==> src/rtl/systolic_array_ctrl.sv <==
// Job sequencer for the N_SIZE x N_SIZE output-stationary systolic multiplier.
// Optional watchdog on WAIT/CAPTURE (adds the err port) when SA_CTRL_TIMEOUT_EN is defined.
//
// state   | meaning
// IDLE    | accept operand row loads and start
// CLEAR   | one cycle with the array held in reset
// FEED    | stream column k of A and row k of B, k = 0..N_SIZE-1
// WAIT    | wait for the first result row from the array
// CAPTURE | collect result rows 0..N_SIZE-1 in arrival order
// DRAIN   | present result rows on the valid/ready stream
module systolic_array_ctrl #(
    parameter int DATAWIDTH = 16,
    parameter int N_SIZE    = 5,
    localparam int IW       = (N_SIZE > 1) ? $clog2(N_SIZE) : 1
) (
    input  logic                          clk,
    input  logic                          rst_n,
    input  logic                          load_en,
    input  logic                          load_sel,
    input  logic [IW-1:0]                 load_idx,
    input  logic [N_SIZE*DATAWIDTH-1:0]   load_data,
    input  logic                          start,
    output logic                          busy,
    output logic                          done,
`ifdef SA_CTRL_TIMEOUT_EN
    output logic                          err,
`endif
    output logic                          sa_rst_n,
    output logic                          sa_valid_in,
    output logic [N_SIZE*DATAWIDTH-1:0]   sa_a_out,
    output logic [N_SIZE*DATAWIDTH-1:0]   sa_b_out,
    input  logic                          sa_valid_out,
    input  logic [N_SIZE*2*DATAWIDTH-1:0] sa_c_in,
    output logic                          res_valid,
    input  logic                          res_ready,
    output logic [IW-1:0]                 res_row,
    output logic [N_SIZE*2*DATAWIDTH-1:0] res_data
);

    localparam int RW  = N_SIZE * DATAWIDTH;
    localparam int CRW = N_SIZE * 2 * DATAWIDTH;
    localparam logic [IW-1:0] LAST = IW'(N_SIZE - 1);

    typedef enum logic [2:0] {S_IDLE, S_CLEAR, S_FEED, S_WAIT, S_CAPTURE, S_DRAIN} state_t;

    state_t           state_q, state_d;
    logic [IW-1:0]    k_q, k_d, r_q, r_d, row_q, row_d;
    logic             clear_q, clear_d, busy_q, busy_d, done_q, done_d;
    logic             vin_q, vin_d, rv_q, rv_d;
    logic [RW-1:0]    a_out_q, a_out_d, b_out_q, b_out_d;
    logic [CRW-1:0]   data_q, data_d;
    logic [RW-1:0]    a_buf_q [N_SIZE];
    logic [RW-1:0]    b_buf_q [N_SIZE];
    logic [CRW-1:0]   c_buf_q [N_SIZE];
    logic             load_we, cap_we;
    logic [IW-1:0]    k_sel, row_nxt;
    logic [RW-1:0]    op_a;

`ifdef SA_CTRL_TIMEOUT_EN
    localparam int WDW = $clog2(4 * N_SIZE);
    logic [WDW-1:0]   wd_q, wd_d;
    logic             err_q, err_d;
`endif

    // Operands for the cycle after this edge: k=0 when leaving CLEAR, k_q+1 inside FEED.
    assign k_sel = (state_q == S_FEED && k_q != LAST) ? k_q + 1'b1 : '0;

    always_comb begin
        op_a = '0;
        for (int i = 0; i < N_SIZE; i++)
            op_a[i*DATAWIDTH +: DATAWIDTH] = a_buf_q[i][int'(k_sel)*DATAWIDTH +: DATAWIDTH];
    end

    always_comb begin
        state_d = state_q;
        k_d     = k_q;
        r_d     = r_q;
        row_d   = row_q;
        clear_d = 1'b0;
        done_d  = 1'b0;
        vin_d   = 1'b0;
        a_out_d = '0;
        b_out_d = '0;
        rv_d    = rv_q;
        data_d  = data_q;
        load_we = 1'b0;
        cap_we  = 1'b0;
        row_nxt = row_q + 1'b1;
`ifdef SA_CTRL_TIMEOUT_EN
        wd_d    = wd_q;
        err_d   = err_q;
`endif
        case (state_q)
            S_IDLE: begin
                load_we = load_en && (int'(load_idx) < N_SIZE);
                if (start) begin
                    state_d = S_CLEAR;
                    clear_d = 1'b1;
`ifdef SA_CTRL_TIMEOUT_EN
                    err_d   = 1'b0;
`endif
                end
            end
            S_CLEAR: begin
                state_d = S_FEED;
                k_d     = '0;
                vin_d   = 1'b1;
                a_out_d = op_a;
                b_out_d = b_buf_q[k_sel];
            end
            S_FEED: begin
                if (k_q == LAST) begin
                    state_d = S_WAIT;
                    r_d     = '0;
`ifdef SA_CTRL_TIMEOUT_EN
                    wd_d    = WDW'(4 * N_SIZE - 1);
`endif
                end else begin
                    k_d     = k_sel;
                    vin_d   = 1'b1;
                    a_out_d = op_a;
                    b_out_d = b_buf_q[k_sel];
                end
            end
            S_WAIT, S_CAPTURE: begin
                // The first valid row is taken in WAIT so a back-to-back burst loses nothing.
                if (sa_valid_out) begin
                    cap_we  = 1'b1;
                    state_d = S_CAPTURE;
                    if (r_q == LAST) begin
                        state_d = S_DRAIN;
                        rv_d    = 1'b1;
                        row_d   = '0;
                        data_d  = (LAST == '0) ? sa_c_in : c_buf_q[0];
                    end else begin
                        r_d = r_q + 1'b1;
                    end
                end
`ifdef SA_CTRL_TIMEOUT_EN
                if (state_d != S_DRAIN) begin
                    if (wd_q == '0) begin
                        state_d = S_IDLE;
                        err_d   = 1'b1;
                    end else begin
                        wd_d = wd_q - 1'b1;
                    end
                end
`endif
            end
            S_DRAIN: begin
                if (res_ready) begin
                    if (row_q == LAST) begin
                        state_d = S_IDLE;
                        rv_d    = 1'b0;
                        done_d  = 1'b1;
                        row_d   = '0;
                        data_d  = '0;
                    end else begin
                        row_d  = row_nxt;
                        data_d = c_buf_q[row_nxt];
                    end
                end
            end
            default: state_d = S_IDLE;
        endcase
        busy_d = (state_d != S_IDLE);
    end

    always_ff @(posedge clk or negedge rst_n) begin
        if (!rst_n) begin
            state_q <= S_IDLE;
            k_q     <= '0;
            r_q     <= '0;
            row_q   <= '0;
            clear_q <= 1'b0;
            busy_q  <= 1'b0;
            done_q  <= 1'b0;
            vin_q   <= 1'b0;
            rv_q    <= 1'b0;
            a_out_q <= '0;
            b_out_q <= '0;
            data_q  <= '0;
`ifdef SA_CTRL_TIMEOUT_EN
            wd_q    <= '0;
            err_q   <= 1'b0;
`endif
        end else begin
            state_q <= state_d;
            k_q     <= k_d;
            r_q     <= r_d;
            row_q   <= row_d;
            clear_q <= clear_d;
            busy_q  <= busy_d;
            done_q  <= done_d;
            vin_q   <= vin_d;
            rv_q    <= rv_d;
            a_out_q <= a_out_d;
            b_out_q <= b_out_d;
            data_q  <= data_d;
`ifdef SA_CTRL_TIMEOUT_EN
            wd_q    <= wd_d;
            err_q   <= err_d;
`endif
        end
    end

    always_ff @(posedge clk or negedge rst_n) begin
        if (!rst_n) begin
            for (int i = 0; i < N_SIZE; i++) begin
                a_buf_q[i] <= '0;
                b_buf_q[i] <= '0;
                c_buf_q[i] <= '0;
            end
        end else begin
            if (load_we && !load_sel) a_buf_q[load_idx] <= load_data;
            if (load_we && load_sel)  b_buf_q[load_idx] <= load_data;
            if (cap_we)               c_buf_q[r_q]      <= sa_c_in;
        end
    end

    assign sa_rst_n    = rst_n & ~clear_q;
    assign busy        = busy_q;
    assign done        = done_q;
    assign sa_valid_in = vin_q;
    assign sa_a_out    = a_out_q;
    assign sa_b_out    = b_out_q;
    assign res_valid   = rv_q;
    assign res_row     = row_q;
    assign res_data    = data_q;
`ifdef SA_CTRL_TIMEOUT_EN
    assign err         = err_q;
`endif

endmodule
==> config.mk <==
export PLATFORM = ihp-sg13g2
export DESIGN_NAME = systolic_array_ctrl
export DESIGN_NICKNAME = d
export VERILOG_FILES = /design/src/rtl/systolic_array_ctrl.sv
export SDC_FILE = /design/constraint.sdc
export NUM_CORES = 2
export LEC_CHECK = 0
export ABC_AREA = 1
export BUFFER_PORTS_ARGS = -buffer_cell sg13g2_buf_2
export CORE_ASPECT_RATIO = 0.75
export CORE_MARGIN = 22
export CORE_UTILIZATION = 31
export DETAILED_ROUTE_END_ITERATION = 8
export GPL_TIMING_DRIVEN = 0
export PLACE_DENSITY = 0.54
export SKIP_LAST_GASP = 1
export SYNTH_ARGS = -nofsm -noshare
export SYNTH_HDL_FRONTEND = slang
export SYNTH_SLANG_ARGS = --single-unit
==> constraint.sdc <==
create_clock -name clk -period 1.9 [get_ports clk]
set_input_delay 0.095 -clock clk [delete_from_list [all_inputs] [get_ports clk]]
set_output_delay 0.095 -clock clk [all_outputs]
set_load 0.01 [all_outputs]
==> metrics.txt <==
worst slew pin tran 766 ps; Final Core Density 37.4%; register area share after synthesis 57.8%; Hold Crit Class input port to async pin; max-fanout violation count 0; status finished, final reports clean; net count after synthesis 9697; Pleak 22100 nW; leading area contributor after synthesis dfrbpq_1; P&R area growth vs syn 20.1%; DR iter-0 viols 5188; Clock Latency Late Sink 450 ps; RSZ-0062 raised after global routing true; IO buf count 576; Psw 40.9 mW; crit end category flop; I/O pin count 578; clock sinks 1937; Antenna Violating Nets Remaining 0; Switching Share 26.3%; Int Power 115 mW; vias in the first global route 78.8k; PD cells 790 nW/µm²; fillers 32.5k; DRC 0; Setup-failing EPs final 0; library cells used by synthesis 26; GR Overflow Total 0; CTS tree built; Post-Syn Area 164000 µm²; H-Tree Level Count 6; Fin Clk Skew 30.9 ps; Finished Cell Area 197000 µm²; Sequential Power Share 52.0%; largest net degree at the start of global routing 11; max-slew violation count 0; worst IR drop on VDD 27.0 mV; detailed-route wire length 524000 µm; clk buf depth 4; GRT Util Overall 10.8%; syn avg cell area 17.4 µm²; CTS clock-pin slew for the worst setup and hold paths 30 ps; setup total negative slack 0 ps; hold slack final 267 ps; first-pass GRT wire length 715000 µm; DP HPWL 411000 µm; CTS Buf Count 316; FF/Latch Area 94900 µm²; Nets 11.9k; Initial Utilization 31.1%; combinational fraction of design power 23.1%; Die Ht 674 µm; part of the cycle the worst path needs 97.8%; most common cell after layout, fill and taps aside nand2_1; Gate Count Post-Synth 9447; Area after DPL 177000 µm²; data arrival time of the worst path 2160 ps; Horiz. Die Dim 884 µm; CTS Root Cell buf_16; Synth area leaders dfrbpq_1 58%, nand2_1 13%, o21ai_1 12%; Worst setup SP type flop; first drt pass iteration count 5; die area 596000 µm²; n_taps 0; final hold violation count 0; drt via density 6.64; synth warn 1; commonest cells after routing, fill and taps aside 2900 x nand2_1, 2088 x o21ai_1, 1937 x dfrbpq_1; Setup CP Type flop to flop; Crit Path Max Fanout 8; Clock power frac 24.9%; Wirelength per Cell 44.9 µm; Highest Clock Rate 538 MHz; gpl congestion 0.504; Relative slew margins 69.5%; Worst Path Required 2210 ps; Multi-input gate area 54200 µm²; # rows 166; Final Critical Period 1860 ps; Yosys reg bits 1937; Core Area 527000 µm²; routed via count 77.5k; share of post-route cells with drive strength above 1 18.3%; initial antenna violation count 21; maxcap violations 0; area fraction of the dominant cell type after synthesis 57.8%
worst paths after layout:
path | end | depth (start not counted) | slack (ps) | startpoint
setup / recovery | sa_a_out[26] | 10 | 40 | k_q[0]
hold / removal | sa_b_out[33] | 2 | 270 | rst_n
setup reg to reg | sa_a_out[26] | 10 | 40 | k_q[0]
hold reg to reg | c_buf_q[680] | 2 | 280 | c_buf_q[680]
max in group asynchronous | a_buf_q[312] | 7 | 160 | rst_n
min in group clk | a_buf_q[93] | 3 | 270 | load_data[13]
layer usage:
metal,global-route usage [%],wire length (µm),vias up
Metal5,0.470,7950,-
Metal1,-,-,37005
Metal2,22.8,234000,37528
Metal3,19.8,259000,2731
Metal4,0.472,22400,243
cell families (layout without fill, tap and decap cells):
| family | Yosys count | count (layout) | synth area share (%) |
|---|---|---|---|
| other cells | 0 | 3 | 0 |
| xor+xnor | 2 | 2 | 0.0177 |
| simple gates | 4077 | 4077 | 19.3 |
| compound gates | 2415 | 2415 | 13.5 |
| buf+inv | 1016 | 3231 | 9.33 |
| flops | 1937 | 1937 | 57.8 |
worst max-delay path: stages, from the launching register on:
cell and delay, ps:
dfrbpq_1 200, nor2_1 100, nand2_1 120, nand3_1 80, buf_2 120, buf_4 180, buf_2 170, buf_1 220
nand3_1 140, a22oi_1 230, nor2_2 140
synth_stat cells:
cell and count:
inv_1 265, a21oi_1 167, o21ai_1 2088, and3_1 1, nor2_1 328, buf_2 223, xnor2_1 2, and2_1 2
buf_16 103, nor3_2 3, nor3_1 9, inv_8 2, nand2_1 2925, inv_2 3, buf_1 51, nand2_2 305
nor2_2 3, nand2b_1 3, buf_4 216, nor2b_1 166, nand3b_1 2, nand3_1 330, dfrbpq_1 1937, a21o_1 1
buf_8 153, a22oi_1 159
metrics by stage:
| stage | cells | total power, mW | setup WS (ps) |
|---|---|---|---|
| final | 11665 | 156 | 41.8 |
| after global routing | 11662 | 161 | -25.6 |
| after CTS | 11656 | 154 | -9.74 |
| after detailed placement | 11079 | 115 | -1360 |
| after global placement | 10023 | 116 | -25730 |
| after floorplan | 9447 | 99.0 | 666 |
power by group through the flow:
stage	clock network (mW)	registers (mW)	logic (mW)
floorplan	0	80.4	18.6
global placement	0	84.8	31.3
detailed placement	0	81.2	34.1
CTS	38.5	80.8	35.0
global route	40.1	81.8	39.1
finish	38.7	81.0	36.0
area by class of cell:
cell class	instances	share of cell area [%]
timing repair buffer	1884	8.86
antenna	3	0.00829
multi-input combinational	6494	27.5
sequential	1937	48.2
inverter	270	0.762
clock inverter	1	0.00276
buffer	746	7.13
clock buffer	330	7.60
flip-flops by register name, summed over array words and instances, names as in the netlist, 3 cells and up:
name,cells
a_buf_q,400
b_buf_q,400
c_buf_q,800
k_q,3
r_q,3
res_data,160
res_row,3
sa_a_out,80
sa_b_out,80
state_q,3
timing repair:
action	4_1_cts	5_1_grt
endpoints found under the hold margin	974	1
pin swaps	12	35
hold buffers	245	1
setup endpoints to repair	385	303
setup buffers	2	1
resized for setup	117	170
No activity file was read; power rests on OpenSTA's default activity.
